The PDK used here is IHP SG13G2 with a modified .lib file: the timing, capacitance and power values were changed, while the .lef, .gds and wire RC files are unchanged. All results below are for the modified .lib, and differ from what the original PDK gives.

`src/rtl/timer_mode_ctrl.sv`:
```
// Stopwatch/countdown timer controller: two debounced push-buttons drive an
// IDLE/RUN/PAUSE/DONE FSM; a prescaler generates the 1-second tick.
module timer_mode_ctrl #(
  parameter int TICK_DIV  = 50000000,
  parameter int DB_CYCLES = 1000000
) (
  input  logic       clk,
  input  logic       rst_n,
  input  logic       btn_mode,
  input  logic       btn_start,
  input  logic [7:0] preset,
  output logic       sel,
  output logic [7:0] count,
  output logic       running,
  output logic       done
);

  localparam int DBW = $clog2(DB_CYCLES + 1);
  localparam int PW  = (TICK_DIV > 2) ? $clog2(TICK_DIV) : 1;
  localparam logic [DBW-1:0] DB_LAST  = DBW'(DB_CYCLES - 1);
  localparam logic [PW-1:0]  PRE_LAST = PW'(TICK_DIV - 1);

  typedef enum logic [1:0] {IDLE, RUN, PAUSE, DONE} state_t;

  // Button front end, index 0 = mode, 1 = start
  logic [1:0]          btn_raw;
  logic [1:0]          s1_q, s2_q, vld_q;
  logic [1:0]          db_q, db_d, armed_q, armed_d, press_q, press_d;
  logic [1:0][DBW-1:0] dbc_q, dbc_d;

  assign btn_raw = {btn_start, btn_mode};

  // A button held through reset is not armed until its synchronised level is seen low.
  always_comb begin
    db_d    = db_q;
    dbc_d   = dbc_q;
    press_d = '0;
    armed_d = armed_q;
    for (int i = 0; i < 2; i++) begin
      armed_d[i] = armed_q[i] | (vld_q[1] & ~s2_q[i]);
      if (s2_q[i] == db_q[i]) begin
        dbc_d[i] = '0;
      end else if (dbc_q[i] == DB_LAST) begin
        db_d[i]    = s2_q[i];
        dbc_d[i]   = '0;
        press_d[i] = s2_q[i] & armed_q[i];
      end else begin
        dbc_d[i] = dbc_q[i] + DBW'(1);
      end
    end
  end

  always_ff @(posedge clk or negedge rst_n) begin
    if (!rst_n) begin
      s1_q    <= '0;
      s2_q    <= '0;
      vld_q   <= '0;
      db_q    <= '0;
      dbc_q   <= '0;
      armed_q <= '0;
      press_q <= '0;
    end else begin
      s1_q    <= btn_raw;
      s2_q    <= s1_q;
      vld_q   <= {vld_q[0], 1'b1};
      db_q    <= db_d;
      dbc_q   <= dbc_d;
      armed_q <= armed_d;
      press_q <= press_d;
    end
  end

  // Mode FSM and timer datapath
  state_t          state_q, state_d;
  logic            sel_q, sel_d;
  logic [7:0]      count_q, count_d;
  logic [PW-1:0]   pre_q, pre_d;
  logic            running_q, done_q;
  logic            mode_ev, start_ev, tick;

  assign mode_ev  = press_q[0];
  assign start_ev = press_q[1];
  assign tick     = (pre_q == PRE_LAST);

  always_comb begin
    state_d = state_q;
    sel_d   = sel_q;
    count_d = count_q;
    pre_d   = pre_q;
    case (state_q)
      IDLE: begin
        if (start_ev) begin
          state_d = RUN;
          pre_d   = '0;
          count_d = sel_q ? preset : 8'd0;
        end else if (mode_ev) begin
          sel_d   = ~sel_q;
          count_d = sel_q ? 8'd0 : preset;
        end
      end
      RUN: begin
        pre_d = tick ? '0 : pre_q + PW'(1);
        if (start_ev) state_d = PAUSE;
        // Terminal conditions override a simultaneous pause request.
        if (!sel_q) begin
          if (tick) begin
            if (count_q == 8'hFF) state_d = DONE;
            else                  count_d = count_q + 8'd1;
          end
        end else if (count_q == 8'd0) begin
          state_d = DONE;
        end else if (tick) begin
          count_d = count_q - 8'd1;
          if (count_q == 8'd1) state_d = DONE;
        end
      end
      PAUSE: begin
        if (start_ev) state_d = RUN;
      end
      DONE: begin
        if (start_ev) begin
          state_d = IDLE;
          count_d = sel_q ? preset : 8'd0;
        end
      end
      default: state_d = IDLE;
    endcase
  end

  always_ff @(posedge clk or negedge rst_n) begin
    if (!rst_n) begin
      state_q   <= IDLE;
      sel_q     <= 1'b0;
      count_q   <= 8'd0;
      pre_q     <= '0;
      running_q <= 1'b0;
      done_q    <= 1'b0;
    end else begin
      state_q   <= state_d;
      sel_q     <= sel_d;
      count_q   <= count_d;
      pre_q     <= pre_d;
      running_q <= (state_d == RUN);
      done_q    <= (state_d == DONE);
    end
  end

  assign sel     = sel_q;
  assign count   = count_q;
  assign running = running_q;
  assign done    = done_q;

endmodule

```
`config.mk`:
```
export PLATFORM = ihp-sg13g2
export DESIGN_NAME = timer_mode_ctrl
export DESIGN_NICKNAME = d
export VERILOG_FILES = /design/src/rtl/timer_mode_ctrl.sv
export SDC_FILE = /design/constraint.sdc
export NUM_CORES = 1
export LEC_CHECK = 0
export BUFFER_PORTS_ARGS = -buffer_cell sg13g2_buf_2
export CAP_MARGIN = 20
export CORE_MARGIN = 18
export CORE_UTILIZATION = 25
export CTS_CLUSTER_SIZE = 7
export DETAILED_ROUTE_END_ITERATION = 6
export LIB_FILES = /design/modified/sg13g2_stdcell_typ_1p20V_25C.lib
export PLACE_DENSITY = 0.38
export SLEW_MARGIN = 0
export SYNTH_ARGS = -nofsm -noshare
export SYNTH_HDL_FRONTEND = slang
export SYNTH_SLANG_ARGS = --single-unit
```
`constraint.sdc`:
```
create_clock -name clk -period 2.9 [get_ports clk]
set_input_delay 0.58 -clock clk [delete_from_list [all_inputs] [get_ports clk]]
set_output_delay 0.58 -clock clk [all_outputs]
set_load 0.02 [all_outputs]
```
`ihp-sg13g2_excerpts/config.mk`:
```
# Excerpt of ihp-sg13g2/config.mk
# A value set with ?= is a default, which the design's own settings replace.
export DONT_USE_CELLS += \
sg13g2_lgcp_1 \
sg13g2_sighold \
sg13g2_slgcp_1 \
sg13g2_dfrbp_2
export CORE_MARGIN ?= 17.5
export PLACE_DENSITY ?= 0.65
export MIN_ROUTING_LAYER    ?= Metal2
export MAX_ROUTING_LAYER    ?= Metal5
```
`ihp-sg13g2_excerpts/tech.lef`:
```
# Excerpt of ihp-sg13g2/lef/sg13g2_tech.lef
LAYER Metal1
  TYPE ROUTING ;
  DIRECTION HORIZONTAL ;
  PITCH 0.42 ;
  WIDTH 0.16 ;
END Metal1
LAYER Metal2
  TYPE ROUTING ;
  DIRECTION VERTICAL ;
  PITCH 0.48 ;
  WIDTH 0.20 ;
END Metal2
LAYER Metal3
  TYPE ROUTING ;
  DIRECTION HORIZONTAL ;
  PITCH 0.42 ;
  WIDTH 0.20 ;
END Metal3
LAYER Metal4
  TYPE ROUTING ;
  DIRECTION VERTICAL ;
  PITCH 0.48 ;
  WIDTH 0.20 ;
END Metal4
LAYER Metal5
  TYPE ROUTING ;
  DIRECTION HORIZONTAL ;
  PITCH 0.42 ;
  WIDTH 0.20 ;
END Metal5
# Excerpt of ihp-sg13g2/lef/sg13g2_stdcell.lef
SITE CoreSite
  CLASS CORE ;
  SIZE 0.48 BY 3.78 ;
END CoreSite
```
`ihp-sg13g2_excerpts/setRC.tcl`:
```
# Excerpt of ihp-sg13g2/setRC.tcl
# kohm/um and pF/um, for estimates until the routed wires are extracted.
set_layer_rc -layer Metal2 -resistance 2.53519E-03 -capacitance 1.69121E-04
set_layer_rc -layer Metal3 -resistance 1.54329E-03 -capacitance 1.82832E-04
set_layer_rc -layer Metal4 -resistance 6.31424E-04 -capacitance 1.66454E-04
set_layer_rc -layer Metal5 -resistance 6.84051E-04 -capacitance 8.57431E-05
set_wire_rc -signal -resistance 2.07259E-03 -capacitance 1.73072E-04
set_wire_rc -clock -resistance 2.48603E-03 -capacitance 1.44812E-04
```
`ihp-sg13g2_excerpts/modified/cells.lib`:
```
/* modified .lib (not the original values) */
/* Excerpt of the modified library that the flow read. It holds, for a selection of cell families,
   the type with the most instances after synthesis (run 1). Some cells of the worst setup path
   after layout (run 1) are included. Some of that path's arcs have their delay table, with only the
   index points near the path's slews and loads. The other tables are samples, cut to their first
   index points. Everything else is left out. */
/* /design/modified/sg13g2_stdcell_typ_1p20V_25C.lib (modified) */
library (sg13g2_stdcell_typ_1p20V_25C) {
  delay_model : table_lookup;
  capacitive_load_unit (1,pf);
  leakage_power_unit : "1pW";
  time_unit : "1ns";
  voltage_unit : "1V";
  nom_voltage : 1.2;
  power_lut_template (POWER_7x7ds1) {
    variable_1 : input_transition_time;
    variable_2 : total_output_net_capacitance;
  }
  lu_table_template (TIMING_DELAY_7x7ds1) {
    variable_1 : input_net_transition;
    variable_2 : total_output_net_capacitance;
  }
  power_lut_template (passive_POWER_7x1ds1) {
    variable_1 : input_transition_time;
  }
  cell (sg13g2_a21o_1) {
    area : 12.7008;
    cell_leakage_power : 273.852;
    pin (X) {
      direction : "output";
      function : "((A1*A2)+B1)";
      max_capacitance : 0.3;
      timing () {
        related_pin : "A1";
        timing_sense : positive_unate;
        timing_type : combinational;
        cell_rise (TIMING_DELAY_7x7ds1) {
          index_1 ("0.0186, 0.0966");
          index_2 ("0.001, 0.0234, 0.039");
          values ( \
            "0.077538, 0.145402, 0.187654", \
            "0.111977, 0.179961, 0.222193" \
          );
        }
      }
    }
    pin (A1) {
      direction : "input";
      capacitance : 0.00399484;
    }
    pin (A2) {
      direction : "input";
      capacitance : 0.00412679;
    }
    pin (B1) {
      direction : "input";
      capacitance : 0.0038685;
    }
  }
  cell (sg13g2_and4_1) {
    area : 14.5152;
    cell_leakage_power : 139.756;
    pin (X) {
      direction : "output";
      function : "(A*B*C*D)";
      max_capacitance : 0.3;
      timing () {
        related_pin : "A";
        timing_sense : positive_unate;
        timing_type : combinational;
        cell_rise (TIMING_DELAY_7x7ds1) {
          index_1 ("0.0186, 0.0966");
          index_2 ("0.001, 0.0234");
          values ( \
            "0.186604, 0.322506", \
            "0.23593, 0.372957" \
          );
        }
      }
    }
    pin (A) {
      direction : "input";
      capacitance : 0.00270154;
    }
    pin (B) {
      direction : "input";
      capacitance : 0.0028452;
    }
    pin (C) {
      direction : "input";
      capacitance : 0.00283996;
    }
    pin (D) {
      direction : "input";
      capacitance : 0.00284903;
    }
  }
  cell (sg13g2_buf_1) {
    area : 7.2576;
    cell_leakage_power : 182.023;
    pin (X) {
      direction : "output";
      function : "A";
      max_capacitance : 0.3;
    }
    pin (A) {
      direction : "input";
      capacitance : 0.00235393;
    }
  }
  cell (sg13g2_buf_2) {
    area : 9.072;
    pin (X) {
      direction : "output";
      function : "A";
      max_capacitance : 0.6;
      timing () {
        related_pin : "A";
        timing_sense : positive_unate;
        timing_type : combinational;
        cell_rise (TIMING_DELAY_7x7ds1) {
          index_1 ("0.174, 0.3294, 0.6408");
          index_2 ("0.001, 0.0468, 0.078");
          values ( \
            "0.121265, 0.196142, 0.241239", \
            "0.157376, 0.236609, 0.280972", \
            "0.206965, 0.296381, 0.340279" \
          );
        }
      }
    }
    pin (A) {
      direction : "input";
      capacitance : 0.00272403;
    }
  }
  cell (sg13g2_dfrbpq_1) {
    area : 48.9888;
    cell_leakage_power : 581.988;
    pin (Q) {
      direction : "output";
      function : "IQ";
      max_capacitance : 0.3;
      timing () {
        related_pin : "CLK";
        timing_sense : non_unate;
        timing_type : rising_edge;
        cell_fall (TIMING_DELAY_7x7ds1) {
          index_1 ("0.0186, 0.0966");
          index_2 ("0.0234, 0.039");
          values ( \
            "0.232121, 0.270541", \
            "0.274007, 0.312579" \
          );
        }
      }
    }
    pin (CLK) {
      direction : "input";
      capacitance : 0.00332362;
      internal_power () {
        rise_power (passive_POWER_7x1ds1) {
          index_1 ("0.0186, 0.0966");
          values ( \
            "0.0175644, 0.0169502" \
          );
        }
      }
    }
    pin (D) {
      direction : "input";
      capacitance : 0.00170354;
    }
    pin (RESET_B) {
      direction : "input";
      capacitance : 0.00610399;
    }
    ff (IQ,IQN) {
      clear : "RESET_B'";
      clocked_on : "CLK";
      next_state : "D";
    }
  }
  cell (sg13g2_inv_1) {
    area : 5.4432;
    cell_leakage_power : 80.0141;
    pin (Y) {
      direction : "output";
      function : "!(A)";
      max_capacitance : 0.3;
      timing () {
        related_pin : "A";
        timing_sense : negative_unate;
        timing_type : combinational;
        cell_rise (TIMING_DELAY_7x7ds1) {
          index_1 ("0.0186, 0.0966, 0.174");
          index_2 ("0.001, 0.0234, 0.039");
          values ( \
            "0.0269398, 0.111215, 0.167859", \
            "0.0521818, 0.166866, 0.225768", \
            "0.0647917, 0.210949, 0.27672" \
          );
        }
      }
    }
    pin (A) {
      direction : "input";
      capacitance : 0.00346961;
    }
  }
  cell (sg13g2_mux2_1) {
    area : 18.144;
    cell_leakage_power : 248.802;
    pin (X) {
      direction : "output";
      function : "(!S*A0)+(S*A1)";
      max_capacitance : 0.3;
      timing () {
        related_pin : "A1";
        timing_sense : positive_unate;
        timing_type : combinational;
        cell_fall (TIMING_DELAY_7x7ds1) {
          index_1 ("0.0186, 0.0966, 0.174");
          index_2 ("0.001, 0.0234, 0.039");
          values ( \
            "0.104753, 0.185509, 0.226028", \
            "0.138969, 0.220792, 0.261521", \
            "0.164915, 0.249033, 0.290059" \
          );
        }
      }
    }
    pin (A0) {
      direction : "input";
      capacitance : 0.00305861;
    }
    pin (A1) {
      direction : "input";
      capacitance : 0.00317307;
    }
    pin (S) {
      direction : "input";
      capacitance : 0.00555534;
    }
  }
  cell (sg13g2_nand2_1) {
    area : 7.2576;
    cell_leakage_power : 70.6837;
    pin (Y) {
      direction : "output";
      function : "!(A*B)";
      max_capacitance : 0.3;
      timing () {
        related_pin : "B";
        timing_sense : negative_unate;
        timing_type : combinational;
        cell_rise (TIMING_DELAY_7x7ds1) {
          index_1 ("0.3294, 0.6408");
          index_2 ("0.0234, 0.039, 0.0648");
          values ( \
            "0.340197, 0.434525, 0.565869", \
            "0.461209, 0.587976, 0.758878" \
          );
        }
      }
    }
    pin (A) {
      direction : "input";
      capacitance : 0.00369399;
    }
    pin (B) {
      direction : "input";
      capacitance : 0.00381199;
    }
  }
  cell (sg13g2_nor2_1) {
    area : 7.2576;
    cell_leakage_power : 119.41;
    pin (Y) {
      direction : "output";
      function : "!(A+B)";
      max_capacitance : 0.3;
      internal_power () {
        related_pin : "B";
        rise_power (POWER_7x7ds1) {
          index_1 ("0.0186, 0.0966, 0.174");
          index_2 ("0.001, 0.0234, 0.039");
          values ( \
            "0.00356407, 0.00423069, 0.00423469", \
            "0.00343097, 0.00382655, 0.00388322", \
            "0.00367683, 0.00379126, 0.00382164" \
          );
        }
      }
    }
    pin (A) {
      direction : "input";
      capacitance : 0.00468265;
    }
    pin (B) {
      direction : "input";
      capacitance : 0.00449535;
    }
  }
  cell (sg13g2_nor4_1) {
    area : 10.8864;
    pin (Y) {
      direction : "output";
      function : "!(A+B+C+D)";
      max_capacitance : 0.3;
      timing () {
        related_pin : "D";
        timing_sense : negative_unate;
        timing_type : combinational;
        cell_rise (TIMING_DELAY_7x7ds1) {
          index_1 ("0.0186, 0.0966");
          index_2 ("0.001, 0.0234, 0.039");
          values ( \
            "0.101221, 0.483771, 0.744211", \
            "0.135951, 0.519947, 0.781604" \
          );
        }
      }
    }
    pin (A) {
      direction : "input";
      capacitance : 0.00459959;
    }
    pin (B) {
      direction : "input";
      capacitance : 0.00462462;
    }
    pin (C) {
      direction : "input";
      capacitance : 0.00457739;
    }
    pin (D) {
      direction : "input";
      capacitance : 0.00436219;
    }
  }
  cell (sg13g2_o21ai_1) {
    area : 9.072;
    cell_leakage_power : 115.242;
    pin (Y) {
      direction : "output";
      function : "!((A1+A2)*B1)";
      max_capacitance : 0.3;
      timing () {
        related_pin : "A1";
        timing_sense : negative_unate;
        timing_type : combinational;
        cell_fall (TIMING_DELAY_7x7ds1) {
          index_1 ("0.0966, 0.174");
          index_2 ("0.001, 0.0234");
          values ( \
            "0.0951759, 0.229521", \
            "0.116852, 0.268187" \
          );
        }
      }
    }
    pin (A1) {
      direction : "input";
      capacitance : 0.00428187;
    }
    pin (A2) {
      direction : "input";
      capacitance : 0.00424256;
    }
    pin (B1) {
      direction : "input";
      capacitance : 0.00407623;
    }
  }
  cell (sg13g2_or2_1) {
    area : 9.072;
    cell_leakage_power : 109.15;
    pin (X) {
      direction : "output";
      function : "(A+B)";
      max_capacitance : 0.3;
    }
    pin (A) {
      direction : "input";
      capacitance : 0.00249344;
    }
    pin (B) {
      direction : "input";
      capacitance : 0.00232009;
    }
  }
  cell (sg13g2_or4_1) {
    area : 14.5152;
    pin (X) {
      direction : "output";
      function : "(A+B+C+D)";
      max_capacitance : 0.3;
      timing () {
        related_pin : "C";
        timing_sense : positive_unate;
        timing_type : combinational;
        cell_fall (TIMING_DELAY_7x7ds1) {
          index_1 ("0.0966, 0.174, 0.3294");
          index_2 ("0.001, 0.0234, 0.039");
          values ( \
            "0.27053, 0.393592, 0.452283", \
            "0.300656, 0.424922, 0.483685", \
            "0.348591, 0.477061, 0.536763" \
          );
        }
      }
    }
    pin (A) {
      direction : "input";
      capacitance : 0.00261373;
    }
    pin (B) {
      direction : "input";
      capacitance : 0.00252212;
    }
    pin (C) {
      direction : "input";
      capacitance : 0.00248903;
    }
    pin (D) {
      direction : "input";
      capacitance : 0.00240611;
    }
  }
  cell (sg13g2_tiehi) {
    area : 7.2576;
    cell_leakage_power : 63.8727;
    pin (L_HI) {
      direction : "output";
      function : "1";
    }
  }
  cell (sg13g2_xor2_1) {
    area : 14.5152;
    cell_leakage_power : 295.707;
    pin (X) {
      direction : "output";
      function : "(A^B)";
      max_capacitance : 0.3;
      timing () {
        related_pin : "A";
        timing_sense : non_unate;
        timing_type : combinational;
        cell_rise (TIMING_DELAY_7x7ds1) {
          index_1 ("0.0186, 0.0966");
          index_2 ("0.001, 0.0234");
          values ( \
            "0.0945492, 0.306974", \
            "0.140617, 0.360265" \
          );
        }
      }
      internal_power () {
        related_pin : "B";
        rise_power (POWER_7x7ds1) {
          index_1 ("0.0186, 0.0966");
          index_2 ("0.001, 0.0234");
          values ( \
            "0.00890586, 0.0083811", \
            "0.00803248, 0.0079629" \
          );
        }
      }
    }
    pin (A) {
      direction : "input";
      capacitance : 0.00620489;
    }
    pin (B) {
      direction : "input";
      capacitance : 0.00554646;
    }
  }
}
```
Results with the modified .lib:
Use of the excerpt's cells after synthesis (run 1)
instances and area
  cell type                      number  total area (um2)
  dfrbpq_1                       91      4,458.0
  nor2_1                         60      435.5
  nand2_1                        40      290.3
  o21ai_1                        31      281.2
  inv_1                          31      168.7
  buf_1                          30      217.7
  xor2_1                         23      333.8
  a21o_1                         21      266.7
  nor4_1                         14      152.4
  and4_1                         11      159.7
  mux2_1                         10      181.4
  buf_2                          7       63.5
  or2_1                          6       54.4
  or4_1                          1       14.5
  tiehi                          1       7.3
  types not in the excerpt (19)  161     1,757.4
  total                          538     8,842.7

Slew, load and delay along the final worst setup path (run 1)
Extracted parasitics: loads include the wires, and delays are computed at the effective capacitance, not at the whole load.

start of the path
  kind = reg2reg
  launch clock arrival = 0.3152 ns

arc by arc
  cell type  timing arc  edges       wire delay to the input (ns)  slew at the input (ns)  output load (pF)  cell delay (ns)
  dfrbpq_1   CLK->Q      rise->fall  0.0000                        0.0309                  0.0300            0.2547
  or4_1      C->X        fall->fall  0.0004                        0.1080                  0.0066            0.3057
  nor4_1     D->Y        fall->rise  0.0001                        0.0732                  0.0112            0.3004
  nand4_1    B->Y        rise->fall  0.0001                        0.3562                  0.0204            0.5264
  nand2_1    B->Y        fall->rise  0.0002                        0.4404                  0.0427            0.5097
  buf_2      A->X        rise->rise  0.0007                        0.3959                  0.0388            0.2350
  o21ai_1    A1->Y       rise->fall  0.0004                        0.0985                  0.0044            0.1163
  mux2_1     A1->X       fall->fall  0.0000                        0.1460                  0.0021            0.1595

end of the path
  arrival = 2.7247 ns
  required time = 3.0852 ns
  path slack = 0.3605 ns

Results with the modified .lib:
==> metrics.cfg, run 1 <==
[drt]
wl_metal3_um = 6750
routed_via_density = 6.41
wl_um = 14400
metal2Wirelength_um = 7540
metal4_length_um = 121
drt_iter0_drc = 91
drt-pass1-iter-count = 4
post_drt_wl_per_cell_um = 25.2
drc = 0
vias = 3667
drtAntennaViolNets = 0

[synthesis]
synth_cells = 538
synth_seq_cells = 91
ys_warn_count = 1
synth_flop_cell = dfrbpq_1
synth_seq_area_share_pct = 50.4
synth.cell_area_um2 = 8840
synthTopCellsByArea = dfrbpq_1, nor2_1, xor2_1
synth_area_leader_cell = dfrbpq_1
synth.avg_cell_area_um2 = 16.4
ys_types = 34
syn_nets = 550
synth_top_area_share_pct = 50.4

[clock_network]
clk_latency_ps = 320
clock_tree.root_cell = buf_8
cts_sinks = 91
clockBufferDepth = 2
cts_hold_buf = 0
path_clk_slew_ps = 30
cts_buffers = 17
cts_setup_buffers = 0
cts_tree = done
cts_resized = 0
htreeDepth = 4

[placement]
gp_routability_congestion = 0.465
portBuffers = 22
dp_hpwl_um = 10500

[floorplan]
core_area_um2 = 34800
die-height_um = 224
well_tap_count = 0
die-area_um2 = 50200
boundaryPins = 23
start_util_pct = 25.4
fp-row-count = 49
fp.dieW_um = 224

[critical_path]
cpMaxStageDelayCell = nand4_1
critPathMaxStageDelay_ps = 530
crit_arrival_ps = 2720
critPathCaptureType = flop
criticalPathCategory = reg -> reg
cp-start-kind = flop
path_max_fanout = 7
path_buf_inv = 1
worst_ep_required_time_ps = 3090
cp_top_family = simple AND/OR/NAND/NOR gates
path_cells = or4_1, nor4_1, nand4_1, nand2_1, buf_2, o21ai_1, mux2_1

[timing]
min_period_over_period_pct = 87.6
slew_viol_final = 0
finalSetupTns_ps = 0
clock_skew_ps = 3.41
max_clock_freq_mhz = 394
rsz0062_at_grt = false
slew_headroom_pct = 76.2
drv_fanout = 1
hold_viol_final = 0
setup_viol = 0
worst_pin_slew_ps = 596
fin_crit_ps = 2540

[grt]
grt_pass1_vias = 3826
grt_use_total_pct = 4.01
grt_max_degree = 17
grt_antenna_before_repair = 0
gr-total-overflow = 0
grt_pass1_wl_um = 23400

[finish]
syn2layout_area_growth_pct = 9.40
drive_above_1_share_pct = 8.39
utilization_pct = 27.8
regArea_um2 = 4460
antenna_cells = 0
multi_input_area_um2 = 3820
nNetsFinal = 581
fillers = 2338

[hold_path]
min_path_type = reg -> reg

[run]
drv_cap = 0

[power_and_ir_drop]
powerDensity_nw_per_um2 = 489
leakage_uw = 1.80
peakVddDrop_mv = 6.62

[status]
status = finished, violations left
violations = max-fanout violations

[final cells by class]
| class | count | area share (%) |
|---|---|---|
| Sequential cell | 91 | 46.1 |
| Timing Repair Buffer | 55 | 4.56 |
| Inverter | 31 | 1.74 |
| Multi-Input combinational cell | 372 | 39.5 |
| Tie cell | 1 | 0.0750 |
| Clock inverter | 5 | 0.281 |
| Clock buffer | 17 | 7.75 |
[cell usage after synthesis (14+ instances only)]
cell type / instances
xnor2_1: 20
inv_1: 31
buf_1: 30
a21o_1: 21
nor4_1: 14
a21oi_1: 15
o21ai_1: 31
a22oi_1: 19
nand2_1: 40
nand3_1: 32
nor3_1: 15
dfrbpq_1: 91
nor2_1: 60
xor2_1: 23
[cell usage in the layout, fill, tap and decap left out, drive strengths merged, types with 12 or more instances in the layout]
cell,synthesis,final
nand3,32,32
nand4,12,12
a21oi,15,15
dfrbpq,91,91
inv,31,36
o21ai,31,31
xor2,23,23
a21o,21,21
nor4,15,15
a22oi,19,19
nand2,41,41
buf,43,72
xnor2,20,20
nor3,17,17
nor2,63,63
[cell families after synthesis]
group / synth area share (%)
XOR/XNOR: 7.06
AND/OR/NAND/NOR: 24.0
multiplexers: 2.05
other: 0.0821
buffers and inverters: 6.28
AO/OA/AOI/OAI: 10.1
flip-flops: 50.4
[through the flow]
| stage | setup WS [ps] | hold slack (ps) | cell area, um^2 | total power (uW) | std cells |
|---|---|---|---|---|---|
| floorplan | 855 | 205 | 8840 | 2730 | 538 |
| global placement | 475 | 207 | 8900 | 2770 | 550 |
| detailed placement | 409 | 206 | 8900 | 2770 | 550 |
| CTS | 400 | 217 | 9670 | 4770 | 572 |
| global route | 76.1 | 220 | 9670 | 4830 | 572 |
| finish | 361 | 215 | 9670 | 4730 | 572 |
[worst paths after layout]
kind,slack (ps),cells past startpoint,endpoint,start
max,360,7,pre_q[14],pre_q[16]
min,220,0,vld_q[1],vld_q[0]
max reg2reg,360,7,pre_q[14],pre_q[16]
min reg2reg,220,0,vld_q[1],vld_q[0]
max in group asynchronous,1720,3,pre_q[20],rst_n
min in group asynchronous,540,1,dbc_q[31],rst_n
[state kept, by name, indices dropped and copies added (netlist names), 2 cells and up]
signal	flops
s1_q	2
pre_q	26
press_q	2
count	8
dbc_q	40
armed_q	2
vld_q	2
db_q	2
s2_q	2
state_q	2
[report_power, final]
| part | internal, uW | switching [uW] |
|---|---|---|
| Clock | 1560 | 424 |
| Sequential | 2680 | 6.35 |
| Combinational | 20.3 | 32.1 |
[layer usage]
metal | vias up | part of all wire (%) | GRT usage [%]
Metal5 | - | 0 | 0
Metal4 | 0 | 0.84 | 0
Metal2 | 1679 | 52 | 9.54
Metal3 | 23 | 47 | 6.78
Metal1 | 1965 | - | -
Note: power is estimated with default switching activity, not from simulation.
==> inputs of run 2 (changes only) <==
--- a/config.mk
+++ b/config.mk
@@ -9,6 +9,7 @@
 export CAP_MARGIN = 20
 export CORE_MARGIN = 18
 export CORE_UTILIZATION = 25
+export CTS_BUF_LIST = sg13g2_buf_8
 export CTS_CLUSTER_SIZE = 7
 export DETAILED_ROUTE_END_ITERATION = 6
 export LIB_FILES = /design/modified/sg13g2_stdcell_typ_1p20V_25C.lib
Results with the modified .lib:
==> run 2 against run 1 <==
  * The run still ends with max-fanout violations unresolved
  * Critical path type unchanged
  * Global-route usage barely moved
  * Via count is 0.35% lower
  * Highest routed layer unchanged
  * Register-to-register slack improved by 20 ps
  * Sequential power about the same
==> metrics.cfg, run 2 (synthesis gave the netlist of run 1 again) <==
[grt]
grt_antenna_before_repair = 0
grt_pass1_wl_um = 23300
gr-total-overflow = 0
grt_use_total_pct = 3.99
grt_pass1_vias = 3827
grt_max_degree = 17

[finish]
syn2layout_area_growth_pct = 5.46
fillers = 2365
fin_cells = 572
utilization_pct = 26.8
drive_above_1_share_pct = 8.39
largest_register_ffs = 40
nNetsFinal = 581
final_common_cell = dfrbpq_1
top_register = dbc_q
final_cell_mix = dfrbpq_1, nor2_1, nand2_1
antenna_cells = 0

[clock_network]
cts_buffers = 17
path_clk_slew_ps = 30
clock_tree.root_cell = buf_8
cts_hold_buf = 0
htreeDepth = 4
cts_sinks = 91
cts_setup_buffers = 0
clk_latency_ps = 240
cts_resized = 0
clockBufferDepth = 2
cts_tree = done

[floorplan]
boundaryPins = 23
core_area_um2 = 34800
die-height_um = 224
fp.dieW_um = 224
start_util_pct = 25.4
well_tap_count = 0
die-area_um2 = 50200
fp-row-count = 49

[timing]
finalSetupTns_ps = 0
max_clock_freq_mhz = 397
hold_viol_final = 0
hold-worst-slack_ps = 218
slew_viol_final = 0
rsz0062_at_grt = false
clock_skew_ps = 4.96
slew_headroom_pct = 76.0
fin_crit_ps = 2520
setup_viol = 0
worst_pin_slew_ps = 602
min_period_over_period_pct = 86.8
drv_fanout = 1

[hold_path]
min_path_type = reg -> reg

[power_and_ir_drop]
leakage_uw = 1.81
peakVddDrop_mv = 7.86
powerDensity_nw_per_um2 = 419

[critical_path]
path_max_fanout = 7
path_cells = or4_1, nor4_1, nand4_1, nand2_1, buf_2, o21ai_1, mux2_1
critPathCaptureType = flop
cp-start-kind = flop
crit_arrival_ps = 2630
critPathMaxStageDelay_ps = 520
cp_top_family = simple AND/OR/NAND/NOR gates
criticalPathCategory = reg -> reg
worst_ep_required_time_ps = 3010
cpMaxStageDelayCell = nand4_1
path_buf_inv = 1

[status]
status = finished, violations left
violations = max-fanout violations

[drt]
routed_via_density = 6.39
drtAntennaViolNets = 0
drt_iter0_drc = 93
wl_um = 14400
vias = 3654
post_drt_wl_per_cell_um = 25.2
drc = 0
drt-pass1-iter-count = 4

[placement]
dp_hpwl_um = 10500
portBuffers = 22
place_inst = 550
gp_routability_congestion = 0.465

[run]
drv_cap = 0

-- run 2: cell types whose count changed in the layout (fill, tap and decap cells not counted) --
| cell | before | now |
|---|---|---|
| buf_8 | 1 | 17 |
| buf_16 | 16 | 0 |
-- run 2: power breakdown --
part           switching (uW)  internal, uW  total (uW)
Clock                     358           812        1170
Sequential               6.36          2680        2690
Combinational            32.1          20.3        52.5
-- run 2: worst paths after layout --
| kind | to | slack [ps] | startpoint | depth (start not counted) |
|---|---|---|---|---|
| setup reg to reg | pre_q[14] | 380 | pre_q[16] | 7 |
| min in group asynchronous | dbc_q[31] | 620 | rst_n | 1 |
| hold reg to reg | vld_q[1] | 220 | vld_q[0] | 0 |
| hold / removal | vld_q[1] | 220 | vld_q[0] | 0 |
| setup / recovery | pre_q[14] | 380 | pre_q[16] | 7 |
| max in group asynchronous | pre_q[20] | 1650 | rst_n | 3 |
-- run 2: layer usage --
layer | track usage [%] | up-vias | routed length [um]
Metal1 | - | 1963 | -
Metal2 | 9.22 | 1667 | 7440
Metal3 | 6.95 | 24 | 6810
Metal4 | 0 | 0 | 165
Metal5 | 0 | - | 0
-- run 2: area by class of cell --
cell class,instances,area (um^2),area share [%]
clock buffers,17,401,4.30
clock inverters,5,27.2,0.292
inverters,31,169,1.81
multi-input cells,372,3820,41.0
flip-flops and latches,91,4460,47.8
tie cells,1,7.26,0.0778
repair buffers,55,441,4.73
-- run 2: per-stage QoR --
step	setup WS, ps	power (uW)	cell area, um^2
3_3_place_gp	475	2770	8900
6_report	382	3910	9330
5_1_grt	74.8	4000	9330
3_5_place_dp	409	2770	8900
4_1_cts	399	3940	9330
2_1_floorplan	855	2730	8840
==> inputs of run 3 (changes only) <==
--- a/config.mk
+++ b/config.mk
@@ -8,12 +8,13 @@
 export BUFFER_PORTS_ARGS = -buffer_cell sg13g2_buf_2
 export CAP_MARGIN = 20
 export CORE_MARGIN = 18
-export CORE_UTILIZATION = 25
+export CORE_UTILIZATION = 45
 export CTS_BUF_LIST = sg13g2_buf_8
 export CTS_CLUSTER_SIZE = 7
 export DETAILED_ROUTE_END_ITERATION = 6
 export LIB_FILES = /design/modified/sg13g2_stdcell_typ_1p20V_25C.lib
-export PLACE_DENSITY = 0.38
+export MAX_ROUTING_LAYER = Metal4
+export PLACE_DENSITY = 0.61
 export SLEW_MARGIN = 0
 export SYNTH_ARGS = -nofsm -noshare
 export SYNTH_HDL_FRONTEND = slang
Results with the modified .lib:
==> run 3 against run 2 <==
  * The run still ends with max-fanout violations unresolved
  * First-iteration DRC count up 40%
  * Hold slack worse by 0.75 ps
  * Critical path type unchanged
  * Highest routed layer unchanged
  * Wire length is 11% lower
  * Critical endpoint is now dbc_q[18]
  * Sequential share of layout area rose by 0.21 points
  * Clock-buffer cell count unchanged
  * Final area is 0.45% lower
  * Core utilization grew 22 points
  * Sequential cell count stayed put
==> metrics.cfg, run 3 (synthesis gave the netlist of run 1 again) <==
[clock_network]
cts_sinks = 91
htreeDepth = 4
clockBufferDepth = 2
clk_latency_ps = 240
cts_resized = 0
cts_setup_buffers = 0
cts_tree = done
clock_tree.root_cell = buf_8
cts_buffers = 17
cts_hold_buf = 0
path_clk_slew_ps = 30

[timing]
hold-worst-slack_ps = 217
slew_headroom_pct = 76.4
hold_viol_final = 0
rsz0062_at_grt = false
setup_viol = 0
drv_fanout = 1
max_clock_freq_mhz = 436
worst_pin_slew_ps = 591
clock_skew_ps = 5.04
slew_viol_final = 0
fin_crit_ps = 2290
min_period_over_period_pct = 79.1
finalSetupTns_ps = 0

[finish]
drive_above_1_share_pct = 8.66
syn2layout_area_growth_pct = 4.99
top_register = dbc_q
final_common_cell = dfrbpq_1
final_cell_mix = dfrbpq_1, nor2_1, nand2_1
multi_input_area_um2 = 3820
fillers = 1093
antenna_cells = 0
nNetsFinal = 575
largest_register_ffs = 40
regArea_um2 = 4460

[grt]
grt_pass1_vias = 3650
grt_antenna_before_repair = 0
grt_use_total_pct = 8.00
grt_max_degree = 17
gr-total-overflow = 0
grt_pass1_wl_um = 21500

[hold_path]
min_path_type = reg -> reg

[drt]
vias = 3608
drtAntennaViolNets = 0
drt_iter0_drc = 130
post_drt_wl_per_cell_um = 22.7
drc = 0
drt-pass1-iter-count = 4
wl_um = 12800
routed_via_density = 6.37

[critical_path]
critPathCaptureType = flop
worst_ep_required_time_ps = 2990
cp-start-kind = flop
ff2ff_setup_slack_ps = 610
criticalPathCategory = reg -> reg
crit_arrival_ps = 2390
path_max_fanout = 6

[floorplan]
start_util_pct = 46.5
die-area_um2 = 31000
fp.dieW_um = 176
well_tap_count = 0
boundaryPins = 23
fp-row-count = 36
die-height_um = 176
core_area_um2 = 19000

[power_and_ir_drop]
leakage_uw = 0.732
powerDensity_nw_per_um2 = 420
peakVddDrop_mv = 5.45

[status]
status = finished, violations left
violations = max-fanout violations

[placement]
gp_routability_congestion = 0.550
dp_hpwl_um = 9410
portBuffers = 22

[run]
drv_cap = 0

## run 3: layout make-up
cell class | instances | share of cell area (%)
inverter | 31 | 1.82
multi-input combinational | 372 | 41.2
timing repair buffer | 49 | 4.30
sequential | 91 | 48.0
clock buffer | 17 | 4.32
tie | 1 | 0.0782
clock inverter | 5 | 0.293
## run 3: per-layer routing
| layer | wire length, um | GRT usage, % | vias up | share of wire, % |
|---|---|---|---|---|
| Metal1 | - | - | 1945 | - |
| Metal2 | 7080 | 14.3 | 1634 | 55 |
| Metal3 | 5690 | 9.33 | 29 | 44 |
| Metal4 | 71 | 0 | 0 | 0.55 |
| Metal5 | 0 | - | - | 0 |
## run 3: worst paths after layout
| check | depth (start not counted) | start | endpoint |
|---|---|---|---|
| min in group asynchronous | 1 | rst_n | dbc_q[24] |
| min reg2reg | 0 | vld_q[0] | vld_q[1] |
| max in group asynchronous | 4 | rst_n | running |
| max | 6 | dbc_q[0] | dbc_q[18] |
| min | 0 | vld_q[0] | vld_q[1] |
| max reg2reg | 6 | dbc_q[0] | dbc_q[18] |
## run 3: worst max-delay path, cell delays in order, from the launching register on
cell and delay (ps):
dfrbpq_1 260, nand4_1 330, nor4_2 470, and4_1 520
nand3_1 230, xor2_1 240, nor2_2 90
## run 3: power breakdown
group          switching, uW  total (uW)  internal (uW)
Clock                    347        1160            811
Sequential              6.55        2690           2680
Combinational           31.0        51.2           20.1
## run 3: metrics by stage
| stage | instances | setup WS [ps] | power (uW) | area, um^2 | util, % |
|---|---|---|---|---|---|
| final | 566 | 606 | 3900 | 9280 | 48.8 |
| after global routing | 566 | 394 | 3980 | 9280 | 48.8 |
| after CTS | 566 | 581 | 3920 | 9280 | 48.8 |
| after detailed placement | 544 | 584 | 2770 | 8860 | 46.6 |
| after global placement | 544 | 634 | 2770 | 8860 | 46.6 |
| after floorplan | 538 | 855 | 2730 | 8840 | - |
